--- src/rtl/imem_loader_if.sv ---
// Byte-stream input and instruction-memory write port for imem_loader.
// master = stream source / memory side, slave = the loader.
interface imem_loader_if #(
    parameter int ADDR_WIDTH = 8
) ();
    logic [7:0]            in_data;
    logic                  in_valid;
    logic                  in_ready;
    logic                  imem_we;
    logic [ADDR_WIDTH-1:0] imem_addr;
    logic [31:0]           imem_wdata;

    modport master (
        output in_data, in_valid,
        input  in_ready,
        input  imem_we, imem_addr, imem_wdata
    );

    modport slave (
        input  in_data, in_valid,
        output in_ready,
        output imem_we, imem_addr, imem_wdata
    );
endinterface

--- src/rtl/imem_loader.sv ---
// Loads a framed big-endian program image into instruction memory and holds the CPU
// in reset until done. Define IMEM_LOADER_CKSUM_EN to require the trailing XOR checksum byte.
module imem_loader #(
    parameter int ADDR_WIDTH = 8
) (
    input  logic        clk,
    input  logic        reset,
    imem_loader_if.slave bus,
    output logic        cpu_hold,
    output logic        done,
    output logic        error,
    output logic [15:0] word_count
);
    typedef enum logic [2:0] {
        S_IDLE, S_LEN_HI, S_LEN_LO, S_DATA, S_WRITE, S_CHECK, S_DONE, S_ERR
    } state_t;

    localparam logic [7:0]  SYNC  = 8'hA5;
    localparam logic [16:0] LIMIT = 17'(1) << ADDR_WIDTH;
`ifdef IMEM_LOADER_CKSUM_EN
    localparam state_t END_STATE = S_CHECK;
`else
    localparam state_t END_STATE = S_DONE;
`endif

    state_t                state_q, state_d;
    logic [15:0]           len_q, len_d;
    logic [31:0]           word_q, word_d;
    logic [1:0]            lane_q, lane_d;
    logic [15:0]           word_count_q, word_count_d;
    logic                  in_ready_q, in_ready_d;
    logic                  imem_we_q, imem_we_d;
    logic [ADDR_WIDTH-1:0] imem_addr_q, imem_addr_d;
    logic [31:0]           imem_wdata_q, imem_wdata_d;
    logic                  cpu_hold_q, cpu_hold_d;
    logic                  done_q, done_d;
    logic                  error_q, error_d;
    logic                  xfer;
    logic [15:0]           len_new;
`ifdef IMEM_LOADER_CKSUM_EN
    logic [7:0]            cksum_q, cksum_d;
`endif

    assign xfer    = bus.in_valid && in_ready_q;
    assign len_new = {len_q[15:8], bus.in_data};

    // State register plus datapath and registered outputs
    always_ff @(posedge clk or negedge reset) begin
        if (!reset) begin
            state_q      <= S_IDLE;
            len_q        <= '0;
            word_q       <= '0;
            lane_q       <= '0;
            word_count_q <= '0;
            in_ready_q   <= 1'b1;
            imem_we_q    <= 1'b0;
            imem_addr_q  <= '0;
            imem_wdata_q <= '0;
            cpu_hold_q   <= 1'b1;
            done_q       <= 1'b0;
            error_q      <= 1'b0;
`ifdef IMEM_LOADER_CKSUM_EN
            cksum_q      <= '0;
`endif
        end else begin
            state_q      <= state_d;
            len_q        <= len_d;
            word_q       <= word_d;
            lane_q       <= lane_d;
            word_count_q <= word_count_d;
            in_ready_q   <= in_ready_d;
            imem_we_q    <= imem_we_d;
            imem_addr_q  <= imem_addr_d;
            imem_wdata_q <= imem_wdata_d;
            cpu_hold_q   <= cpu_hold_d;
            done_q       <= done_d;
            error_q      <= error_d;
`ifdef IMEM_LOADER_CKSUM_EN
            cksum_q      <= cksum_d;
`endif
        end
    end

    always_comb begin
        state_d      = state_q;
        len_d        = len_q;
        word_d       = word_q;
        lane_d       = lane_q;
        word_count_d = word_count_q;
`ifdef IMEM_LOADER_CKSUM_EN
        cksum_d      = cksum_q;
`endif
        case (state_q)
            S_IDLE, S_DONE, S_ERR: begin
                if (xfer && bus.in_data == SYNC) begin
                    state_d      = S_LEN_HI;
                    word_count_d = '0;
                    lane_d       = '0;
`ifdef IMEM_LOADER_CKSUM_EN
                    cksum_d      = '0;
`endif
                end
            end
            S_LEN_HI: begin
                if (xfer) begin
                    len_d   = {bus.in_data, len_q[7:0]};
                    state_d = S_LEN_LO;
                end
            end
            S_LEN_LO: begin
                if (xfer) begin
                    len_d = len_new;
                    if ({1'b0, len_new} > LIMIT)
                        state_d = S_ERR;
                    else if (len_new == 16'd0)
                        state_d = END_STATE;
                    else
                        state_d = S_DATA;
                end
            end
            S_DATA: begin
                if (xfer) begin
                    word_d = {word_q[23:0], bus.in_data};
                    lane_d = lane_q + 2'd1;
`ifdef IMEM_LOADER_CKSUM_EN
                    cksum_d = cksum_q ^ bus.in_data;
`endif
                    if (lane_q == 2'd3)
                        state_d = S_WRITE;
                end
            end
            S_WRITE: begin
                word_count_d = word_count_q + 16'd1;
                state_d = (word_count_q + 16'd1 == len_q) ? END_STATE : S_DATA;
            end
`ifdef IMEM_LOADER_CKSUM_EN
            S_CHECK: begin
                if (xfer)
                    state_d = (bus.in_data == cksum_q) ? S_DONE : S_ERR;
            end
`endif
            default: state_d = S_IDLE;
        endcase
    end

    // Outputs decode the upcoming state so they are flopped alongside it
    always_comb begin
        in_ready_d   = (state_d != S_WRITE);
        imem_we_d    = (state_d == S_WRITE);
        imem_addr_d  = imem_addr_q;
        imem_wdata_d = imem_wdata_q;
        if (imem_we_d) begin
            imem_addr_d  = word_count_q[ADDR_WIDTH-1:0];
            imem_wdata_d = word_d;
        end
        cpu_hold_d = (state_d != S_DONE);
        done_d     = (state_d == S_DONE);
        error_d    = (state_d == S_ERR);
    end

    assign bus.in_ready   = in_ready_q;
    assign bus.imem_we    = imem_we_q;
    assign bus.imem_addr  = imem_addr_q;
    assign bus.imem_wdata = imem_wdata_q;
    assign cpu_hold       = cpu_hold_q;
    assign done           = done_q;
    assign error          = error_q;
    assign word_count     = word_count_q;
endmodule

--- src/flat_wrapper.sv ---
// flat-port wrapper written by rule: the top's interface ports become plain ports
module imem_loader_flat 
#(
    parameter int ADDR_WIDTH = 8
)
  (clk, reset, cpu_hold, done, error, word_count, bus_in_data, bus_in_valid, bus_in_ready, bus_imem_we, bus_imem_addr, bus_imem_wdata);
  imem_loader_if #(.ADDR_WIDTH(ADDR_WIDTH)) bus_i ();
  input  logic clk;
  input  logic reset;
  output logic cpu_hold;
  output logic done;
  output logic error;
  output logic [15:0] word_count;
  input wire logic [$bits(bus_i.in_data)-1:0] bus_in_data;
  input wire logic [$bits(bus_i.in_valid)-1:0] bus_in_valid;
  output wire logic [$bits(bus_i.in_ready)-1:0] bus_in_ready;
  output wire logic [$bits(bus_i.imem_we)-1:0] bus_imem_we;
  output wire logic [$bits(bus_i.imem_addr)-1:0] bus_imem_addr;
  output wire logic [$bits(bus_i.imem_wdata)-1:0] bus_imem_wdata;
  assign bus_i.in_data = bus_in_data;
  assign bus_i.in_valid = bus_in_valid;
  assign bus_in_ready = bus_i.in_ready;
  assign bus_imem_we = bus_i.imem_we;
  assign bus_imem_addr = bus_i.imem_addr;
  assign bus_imem_wdata = bus_i.imem_wdata;
  imem_loader #(.ADDR_WIDTH(ADDR_WIDTH)) u_core (.clk(clk), .reset(reset), .bus(bus_i), .cpu_hold(cpu_hold), .done(done), .error(error), .word_count(word_count));
endmodule
--- config.mk ---
export PLATFORM = ihp-sg13g2
export DESIGN_NAME = imem_loader_flat
export DESIGN_NICKNAME = d
export VERILOG_FILES = /design/src/rtl/imem_loader_if.sv /design/src/rtl/imem_loader.sv /design/src/flat_wrapper.sv
export SDC_FILE = /design/constraint.sdc
export NUM_CORES = 1
export LEC_CHECK = 0
export ABC_CLOCK_PERIOD_IN_PS = 1700
export BUFFER_PORTS_ARGS = -buffer_cell sg13g2_buf_2
export CORE_ASPECT_RATIO = 1.2
export CORE_MARGIN = 22
export CORE_UTILIZATION = 45
export CTS_BUF_LIST = sg13g2_buf_4 sg13g2_buf_8
export DETAILED_ROUTE_END_ITERATION = 8
export PLACE_DENSITY = 0.67
export SYNTH_ARGS = -nofsm -noshare
export SYNTH_HDL_FRONTEND = slang
export SYNTH_SLANG_ARGS = --single-unit
--- constraint.sdc ---
create_clock -name clk -period 1.7 [get_ports clk]
set_input_delay 0.255 -clock clk [delete_from_list [all_inputs] [get_ports clk]]
set_output_delay 0.255 -clock clk [all_outputs]
set_load 0.01 [all_outputs]
# After elaboration in Yosys (flattened, before gate mapping)
# Cells that the tools add are included.
# totals
ff_bits	114
elab_cells	64
output_inout_bits	61
# classes
bitwise	2
n_eq_ne	16
reduce_logical	11
mux	19
n_lt_le_gt_ge	1
addsub	2
# ops
cell	count
two-way mux 32 bit	2
one-hot mux 16 bit (2 select lines)	2
two-way mux 16 bit	2
two-way mux 3 bit	8
equality test 3 bit (second input constant)	6
adder 16 x 1 -> 16 bit (second input constant)	1
equality test 16 bit	1
greater-than comparator 16 x 9 -> 1 bit (second input constant)	1
zero test 16 bit	1
one-hot mux 3 bit (5 select lines)	1
AND reduction 3 bit	3
equality test 8 bit (second input constant)	1
two-way mux 8 bit	1
equality test 3 x 2 -> 1 bit (second input constant)	2
inequality test 3 bit (second input constant)	2
two-way mux 2 bit	2
inequality test 2 x 1 -> 1 bit (second input constant)	2
one-hot mux 2 bit (2 select lines)	1
nonzero test 2 bit	2
equality test 3 x 1 -> 1 bit (second input constant)	1
zero test 3 bit	1
OR reduction 3 bit	1
adder 2 x 1 -> 2 bit (second input constant)	1
equality test 2 bit (second input constant)	1
3 further kinds	5

# Logic depth before layout (Yosys ltp)
# Gate-level depths: netlist of the first run.
# logic_depth
ltp_word	6
mapped_depth	10

# Worst setup path after synthesis of the first run
# No wires, ideal clock.
# synth_path
path_kind	register to register
start	register u_core.word_count_q[4], in the netlist u_core.word_count[4]
end	register u_core.cpu_hold_q, in the netlist u_core.cpu_hold
arrival_ps	1381
slack_ps	193
path_stages_with_launch	9
n_path_buf	1
synth_period_minus_slack_ps	1507
t_required_ps	1574
setup_ps	126
path_cell_list	dfrbpq_1 buf_16 nand4_1 nor4_2 and2_2 a221oi_1 a221oi_1 nand4_1 a21oi_1
# synth_between
elab_chain_cells	5
# synth_rtl
element	line	text
start, declared	imem_loader.sv:30	logic [15:0] word_count_q, word_count_d;
start signal, assigned	imem_loader.sv:70	word_count_q <= word_count_d;
adder 16 x 1 -> 16 bit	imem_loader.sv:134	state_d = (word_count_q + 16'd1 == len_q) ? END_STATE : S_DATA;
equality test 16 bit	imem_loader.sv:134	
two-way mux 3 bit	imem_loader.sv:134	
one-hot mux 3 bit (5 select lines)	imem_loader.sv:93	case (state_q)
inequality test 3 bit	imem_loader.sv:156	cpu_hold_d = (state_d != S_DONE);
end signal, assigned	imem_loader.sv:75	cpu_hold_q <= cpu_hold_d;
end, declared	imem_loader.sv:35	logic cpu_hold_q, cpu_hold_d;
# No other way between the ends.
# A chain may end at the register's enable or synchronous reset.

# Worst setup path in the final report of the first run
# Same ends and word-level chain as after synthesis.

==> results.yml, run 1 <==
status:
  outcome: "complete, but fails checks"
  violations: "max-fanout violations"
sta:
  slew_headroom: 0.8569
  finalHoldViolCount: 0
  fin_crit_sh: 0.9267
  fanout_violations: 1
  max_freq_mhz: 634.8
  period_minus_slack_ns: 1.575
  rsz0062_at_grt: "false"
  hold_ws_ns: 0.2349
  worst_slew_pin_slew_ns: 0.3587
  fin_tns_setup_ns: 0
  skew_ns: 0.004999
  drv_slew: 0
  finalSetupViolations: 0
  worst_slack_ns: 0.1246
critical_path:
  end_kind: "register"
  r2r_cells: 8
  r2r_end: "u_core.cpu_hold"
  required_ns: 1.79
  path_class: "register to register"
  cp-startpoint: "u_core.word_count[4]"
  crit_chain: "nand4_1, buf_1, nor3_2, nand2_2, or2_1, a221oi_1, nand4_1, a21oi_1"
  path_max_fanout: 4
  crit_end: "u_core.cpu_hold"
  cp.depth: 8
  crit_path_frequent_cell: "nand4_1"
  reg2reg_slack_ns: 0.12
  arrival_ns: 1.67
  crit_slowest_cell: "nand4_1"
  critPathMaxStageDelay_ns: 0.23
  critPathBufInv: 1
  rr_startpoint: "u_core.word_count[4]"
  cp_top_family: "simple AND/OR/NAND/NOR gates"
  critPathLaunchType: "register"
yosys:
  synth_seq_cells: 106
  synth_ff_type: "dfrbpq_1"
  syn_area_per_cell_um2: 20.91
  postSynthCellCount: 437
  synthTopCellsByArea: "dfrbpq_1 57%, mux2_1 15%, o21ai_1 4.0%, nand3_1 2.4%, nor2_1 2.3%"
  yosysTopAreaCell: "dfrbpq_1"
  yosys_warnings: 1
  yosysSeqAreaShare: 0.5683
  synth_nets: 448
  synth_common_cells: "106 x dfrbpq_1, 77 x mux2_1, 40 x o21ai_1"
  synth_area_mm2: 0.009137
  yosysUniqueCellTypes: 36
  synth.most_common_cell: "dfrbpq_1"
  synth_top_area_frac: 0.5683
min_path:
  min_path_type: "primary input to register"
clock_tree:
  cts_hold_buf: 0
  cts_buffer_depth: 2
  numClockSinks: 106
  numCtsBuffers: 17
  htreeDepth: 4
  cts_tree: "built"
  cts_resized: 0
  postCtsSetupBuffers: 0
  clk_pin_slew_ns: 0.03
  clock-root-buffer: "buf_8"
  clk_latency_ns: 0.23
die:
  die-area_mm2: 0.03483
  die_height_um: 200.1
  io_pins: 72
  die_width_um: 174.1
  coreArea_mm2: 0.02009
  taps: 0
  initial_core_util: 0.4549
  num_rows: 41
global_route:
  grt_pass1_vias: 3712
  grtUsageTotal: 0.06394
  grt_start_max_net_pins: 17
  grt_overflow: 0
  antenna_found_initial: 0
  grt_pass1_wl_um: 25100
layout:
  fill_cells: 1093
  drive_gt1_frac: 0.1818
  final_nets: 579
  multi_input_comb_area_mm2: 0.003362
  syn_to_final_growth_pct: 12.97
  seq_area_mm2: 0.005193
  antennaDiodeCount: 0
power:
  power_uw: 8554
  power.density_mw_per_mm2: 828.7
  irDropWorstVdd_mv: 13.27
  cellLeakagePower_uw: 0.6751
job:
  drv_cap: 0
drt:
  drc: 0
  num_vias: 3565
  avgRoutedWirePerCell_um: 28.32
  drt_iter0_markers: 152
  ant_nets: 0
  finalWirelength_um: 16200
  drt-pass1-iter-count: 4
  detail_route.vias_per_cell: 6.233
place:
  place.gp.congestion: 0.5469
  dp_hpwl_um: 12780
  pre_cts_slack_ns: 0.1430
  port_buffers: 71
## cell usage in the layout (no fill, tap or decap), drive strengths merged
cell type  netlist  final
nand3b           4      4
mux4             1      1
nand2b           9      9
inv             22     28
nor3            10     10
and2             7      7
nor2b            4      4
buf             32    161
a22oi            3      3
or3              1      1
mux2            77     77
dfrbpq         106    106
o21ai           40     40
and4             3      3
nor4             9      9
xnor2            8      8
a221oi           5      5
xor2             2      2
nor2            29     29
or2              2      2
nand3           24     24
nand2           16     16
nand4            6      6
and3             2      2
a21o             1      1
a21oi           14     14
## metal layers
layer | vias up | wire length (um) | GRT usage
Metal4 | 2 | 511 | 0.002131
Metal2 | 1597 | 8526 | 0.1601
Metal5 | - | 28 | 0
Metal1 | 1886 | - | -
Metal3 | 80 | 7132 | 0.1014
## state kept, by name, indices dropped and copies added, names as in the netlist
name,count
u_core.cpu_hold,1
u_core.bus.imem_wdata,32
u_core.done,1
u_core.len_q,16
u_core.word_q,24
u_core.bus.imem_we,1
u_core.error,1
u_core.bus.in_ready,1
u_core.lane_q,2
u_core.word_count,16
u_core.state_q,3
u_core.bus.imem_addr,8
## power by group
part           internal (uW)  switching (uW)
clock                    740             583
combinational           1110            1050
sequential              4620             456
total                   6470            2090
## how the worst min path moves through the flow
stage,start,to,cells after the start
after detailed placement,u_core.bus.imem_wdata[29],u_core.bus.imem_wdata[29],1
after floorplan,u_core.lane_q[1],u_core.lane_q[1],2
final,bus_in_data[3],u_core.len_q[3],3
after global placement,u_core.lane_q[1],u_core.lane_q[1],2
after global routing,bus_in_data[3],u_core.len_q[3],3
after CTS,bus_in_data[3],u_core.len_q[3],3
## worst min-delay path: stages
cell     delay [ns]
buf_2          0.09
nand2_1        0.04
o21ai_1        0.04
## logic make-up after synthesis
family	Yosys count	share of synthesized area
AOI/OAI and AO/OA	63	0.06651
and+or+nand+nor	126	0.1285
xor gates and xnor gates	10	0.01589
muxes	78	0.1571
buffers and inverters	54	0.06374
DFF	106	0.5683
## through the flow
step	instances	util	cell area, um2
global placement	548	0.4920	9881
floorplan	437	-	9137
CTS	572	0.5139	10320
finish	572	0.5139	10320
global route	572	0.5139	10320
detailed placement	549	0.4923	9888
## layout make-up
cell class / count / area share
Clock buffer: 17 / 0.03885
Inverter: 22 / 0.01160
Timing Repair Buffer: 144 / 0.1176
Multi-Input combinational cell: 277 / 0.3257
Clock inverter: 6 / 0.003164
Sequential cell: 106 / 0.5031
No activity file was read; power rests on OpenSTA's default activity.
==> inputs of run 2 (changes only) <==
--- a/config.mk
+++ b/config.mk
@@ -12,7 +12,7 @@
 export CORE_UTILIZATION = 45
 export CTS_BUF_LIST = sg13g2_buf_4 sg13g2_buf_8
 export DETAILED_ROUTE_END_ITERATION = 8
-export PLACE_DENSITY = 0.67
+export PLACE_DENSITY_LB_ADDON = 0.1
 export SYNTH_ARGS = -nofsm -noshare
 export SYNTH_HDL_FRONTEND = slang
 export SYNTH_SLANG_ARGS = --single-unit
==> results.yml, run 2 (same netlist as run 1, synthesis figures left out) <==
layout:
  drive_gt1_frac: 0.1916
  largest_reg_flops: 32
  fill_cells: 1134
  syn_to_final_growth_pct: 13.30
  antennaDiodeCount: 0
  final_nets: 576
  final_common_cell: "dfrbpq_1"
  final_area_mm2: 0.01035
  final_cell_mix: "106 x dfrbpq_1, 78 x buf_2, 77 x mux2_1"
critical_path:
  path_max_fanout: 4
  path_class: "register to register"
  arrival_ns: 1.65
  required_ns: 1.81
  critPathMaxStageDelay_ns: 0.27
  cp_top_family: "simple AND/OR/NAND/NOR gates"
  crit_slowest_cell: "nor4_2"
  end_kind: "register"
  critPathLaunchType: "register"
  crit_chain: "nand4_1, nor4_2, and2_2, a221oi_1, a221oi_1, nand4_1, buf_2, a21oi_1"
  critPathBufInv: 1
sta:
  skew_ns: 0.005037
  fin_tns_setup_ns: 0
  drv_slew: 0
  hold_ws_ns: 0.2366
  finalHoldViolCount: 0
  slew_headroom: 0.8347
  rsz0062_at_grt: "false"
  fin_crit_sh: 0.9078
  period_minus_slack_ns: 1.543
  fanout_violations: 1
  worst_slew_pin_slew_ns: 0.4145
  max_freq_mhz: 648.0
  finalSetupViolations: 0
die:
  die_width_um: 174.1
  die_height_um: 200.1
  io_pins: 72
  coreArea_mm2: 0.02009
  die-area_mm2: 0.03483
  initial_core_util: 0.4549
  taps: 0
  num_rows: 41
clock_tree:
  clk_latency_ns: 0.23
  cts_buffer_depth: 2
  cts_tree: "built"
  numCtsBuffers: 17
  cts_resized: 0
  numClockSinks: 106
  cts_hold_buf: 0
  postCtsSetupBuffers: 0
  htreeDepth: 4
  clock-root-buffer: "buf_8"
  clk_pin_slew_ns: 0.03
status:
  violations: "max-fanout violations"
  outcome: "complete, but fails checks"
drt:
  avgRoutedWirePerCell_um: 28.87
  num_vias: 3557
  drt-pass1-iter-count: 4
  ant_nets: 0
  drc: 0
  detail_route.vias_per_cell: 6.251
  drt_iter0_markers: 199
  finalWirelength_um: 16430
power:
  irDropWorstVdd_mv: 7.295
  power.density_mw_per_mm2: 827.5
  cellLeakagePower_uw: 0.6646
global_route:
  grt_pass1_wl_um: 25830
  grt_overflow: 0
  grtUsageTotal: 0.06616
  antenna_found_initial: 0
  grt_start_max_net_pins: 17
  grt_pass1_vias: 3827
place:
  dp_hpwl_um: 12790
  port_buffers: 71
  placed_area_mm2: 0.009910
  place.gp.congestion: 0.5297
job:
  drv_cap: 0
min_path:
  min_path_type: "primary input to register"
-- run 2: stage by stage --
| stage | total power [uW] | worst slack [ns] | instances | util |
|---|---|---|---|---|
| 2_1_floorplan | 6670 | 0.1929 | 437 | - |
| 3_3_place_gp | 7244 | 0.1143 | 545 | 0.4934 |
| 3_5_place_dp | 7300 | 0.07251 | 545 | 0.4934 |
| 4_1_cts | 8646 | 0.1287 | 568 | 0.5150 |
| 5_1_grt | 9032 | 0.009190 | 569 | 0.5154 |
| 6_report | 8568 | 0.1567 | 569 | 0.5154 |
-- run 2: final timing paths --
check / from / to / slack [ns] / cells past startpoint
setup / recovery: u_core.word_count[3] / u_core.done / 0.16 / 8
hold / removal: bus_in_data[6] / u_core.len_q[14] / 0.24 / 3
setup reg to reg: u_core.word_count[3] / u_core.done / 0.16 / 8
hold reg to reg: u_core.bus.imem_wdata[12] / u_core.bus.imem_wdata[12] / 0.31 / 1
max in group asynchronous: reset / u_core.bus.imem_wdata[14] / 0.88 / 4
min in group asynchronous: reset / u_core.word_count[3] / 0.26 / 1
-- run 2: worst reg2reg max path, stage by stage, from the launching register on --
cell      delay (ns)
dfrbpq_1        0.20
nand4_1         0.23
nor4_2          0.27
and2_2          0.17
a221oi_1        0.08
a221oi_1        0.13
nand4_1         0.14
buf_2           0.12
a21oi_1         0.07
-- run 2: cell type report --
| class | instances | area (um2) | share of cell area |
|---|---|---|---|
| timing repair buffer | 141 | 1245 | 0.1202 |
| sequential | 106 | 5193 | 0.5016 |
| multi-input combinational | 277 | 3362 | 0.3247 |
| clock buffer | 17 | 401.0 | 0.03873 |
| clock inverter | 6 | 32.66 | 0.003155 |
| inverter | 22 | 119.8 | 0.01157 |
-- run 2: report_power, final --
part / internal, uW / switching, uW
Sequential: 4620 / 440
Clock: 740 / 603
Combinational: 1120 / 1050
Total: 6470 / 2090
-- run 2: layer usage --
layer,global-route usage,vias to the layer above,wire [um]
Metal1,-,1884,-
Metal2,0.1697,1649,9085
Metal3,0.1035,24,7205
Metal4,0,0,138
Metal5,0,-,0
==> inputs of run 3 (changes only) <==
--- a/config.mk
+++ b/config.mk
@@ -9,7 +9,7 @@
 export BUFFER_PORTS_ARGS = -buffer_cell sg13g2_buf_2
 export CORE_ASPECT_RATIO = 1.2
 export CORE_MARGIN = 22
-export CORE_UTILIZATION = 45
+export CORE_UTILIZATION = 49
 export CTS_BUF_LIST = sg13g2_buf_4 sg13g2_buf_8
 export DETAILED_ROUTE_END_ITERATION = 8
 export PLACE_DENSITY_LB_ADDON = 0.1
==> results.yml, run 3 (same netlist as run 1, synthesis figures left out) <==
sta:
  fin_tns_setup_ns: 0
  skew_ns: 0.007723
  worst_slew_pin_slew_ns: 0.4632
  fanout_violations: 1
  rsz0062_at_grt: "false"
  period_minus_slack_ns: 1.522
  finalSetupViolations: 0
  fin_crit_sh: 0.8955
  drv_slew: 0
  slew_headroom: 0.8152
  finalHoldViolCount: 0
  max_freq_mhz: 656.9
critical_path:
  critPathLaunchType: "register"
  r2r_cells: 9
  arrival_ns: 1.63
  rr_startpoint: "u_core.word_count[1]"
  required_ns: 1.80
  reg2reg_slack_ns: 0.18
  path_max_fanout: 7
  path_class: "register to register"
  end_kind: "register"
  r2r_end: "u_core.done"
clock_tree:
  clk_pin_slew_ns: 0.03
  clock-root-buffer: "buf_8"
  numCtsBuffers: 17
  clk_latency_ns: 0.23
  cts_tree: "built"
  cts_hold_buf: 0
  htreeDepth: 4
  cts_buffer_depth: 2
  numClockSinks: 106
die:
  die_width_um: 168.7
  initial_core_util: 0.4986
  num_rows: 39
  io_pins: 72
  die-area_mm2: 0.03265
  coreArea_mm2: 0.01833
  taps: 0
  die_height_um: 193.6
layout:
  final_common_cell: "dfrbpq_1"
  drive_gt1_frac: 0.1961
  final_cell_mix: "105 x dfrbpq_1, 78 x buf_2, 77 x mux2_1"
  largest_reg_flops: 32
  seq_area_mm2: 0.005195
  syn_to_final_growth_pct: 13.84
  final_nets: 578
  fill_cells: 966
  multi_input_comb_area_mm2: 0.003362
  antennaDiodeCount: 0
drt:
  finalWirelength_um: 16160
  num_vias: 3491
  drt-pass1-iter-count: 4
  drc: 0
  ant_nets: 0
  drt_iter0_markers: 174
  avgRoutedWirePerCell_um: 28.31
  detail_route.vias_per_cell: 6.114
place:
  place.gp.congestion: 0.5427
  port_buffers: 71
  dp_hpwl_um: 12660
min_path:
  worst_hold_startpoint: "bus_in_data[3]"
  whs_path_depth: 3
  min_path_type: "primary input to register"
  worstHoldEndpoint: "u_core.len_q[3]"
power:
  irDropWorstVdd_mv: 16.63
  cellLeakagePower_uw: 0.5594
  power_uw: 8559
  power.density_mw_per_mm2: 822.8
global_route:
  antenna_found_initial: 0
  grt_overflow: 0
  grt_pass1_wl_um: 24880
  grt_start_max_net_pins: 17
  grt_pass1_vias: 3636
  grtUsageTotal: 0.06854
job:
  drv_cap: 0
status:
  outcome: "complete, but fails checks"
  violations: "max-fanout violations"
## run 3: worst max path at each step
| stage | from | endpoint | slack [ns] | cells after the start |
|---|---|---|---|---|
| global route | u_core.word_count[3] | u_core.cpu_hold | 0.003 | 8 |
| floorplan | u_core.word_count[4] | u_core.cpu_hold | 0.19 | 8 |
| finish | u_core.word_count[1] | u_core.done | 0.18 | 9 |
| detailed placement | bus_in_valid | u_core.bus.imem_wdata[23] | 0.08 | 7 |
| global placement | bus_in_valid | u_core.bus.imem_wdata[27] | 0.11 | 7 |
| CTS | u_core.word_count[4] | u_core.done | 0.11 | 8 |
## run 3: repair_timing
action                                  4_1_cts  5_1_grt
endpoints found under the setup margin        0        3
resized for setup                             0        1
setup buffers                                 0        2
hold endpoints to repair                      0        0
## run 3: routing by layer
metal	vias to the layer above	wire length [um]	global-route usage
Metal1	1881	-	-
Metal2	1572	8665	0.1719
Metal3	38	7237	0.1087
Metal4	0	262	0.001276
Metal5	-	0	0
## run 3: per-stage QoR
step	cells	setup slack [ns]	instance area, um2	hold slack [ns]	utilization
floorplan	437	0.1929	9137	0.2881	-
global placement	546	0.1110	9952	0.3050	0.5430
detailed placement	546	0.07646	9952	0.3053	0.5430
CTS	569	0.1088	10390	0.2221	0.5667
global route	571	0.003388	10400	0.2184	0.5676
finish	571	0.1777	10400	0.2285	0.5676
## run 3: cell type report
type	instances	area share
Sequential cell	106	0.4994
Multi-Input combinational cell	277	0.3232
Clock inverter	6	0.003140
Clock buffer	17	0.03855
Timing Repair Buffer	143	0.1242
Inverter	22	0.01151
## run 3: power breakdown
group / internal (uW) / switching [uW]
sequential: 4620 / 450
clock: 739 / 580
combinational: 1130 / 1040
total: 6490 / 2070
## run 3: critical path: stages, from the launching register on
cell and delay, ns:
dfrbpq_1 0.18, buf_1 0.09, nand3_1 0.13, buf_1 0.16, or3_1 0.16, mux2_1 0.12, o21ai_1 0.15, and2_1 0.12
nand4_1 0.17, a21oi_1 0.11
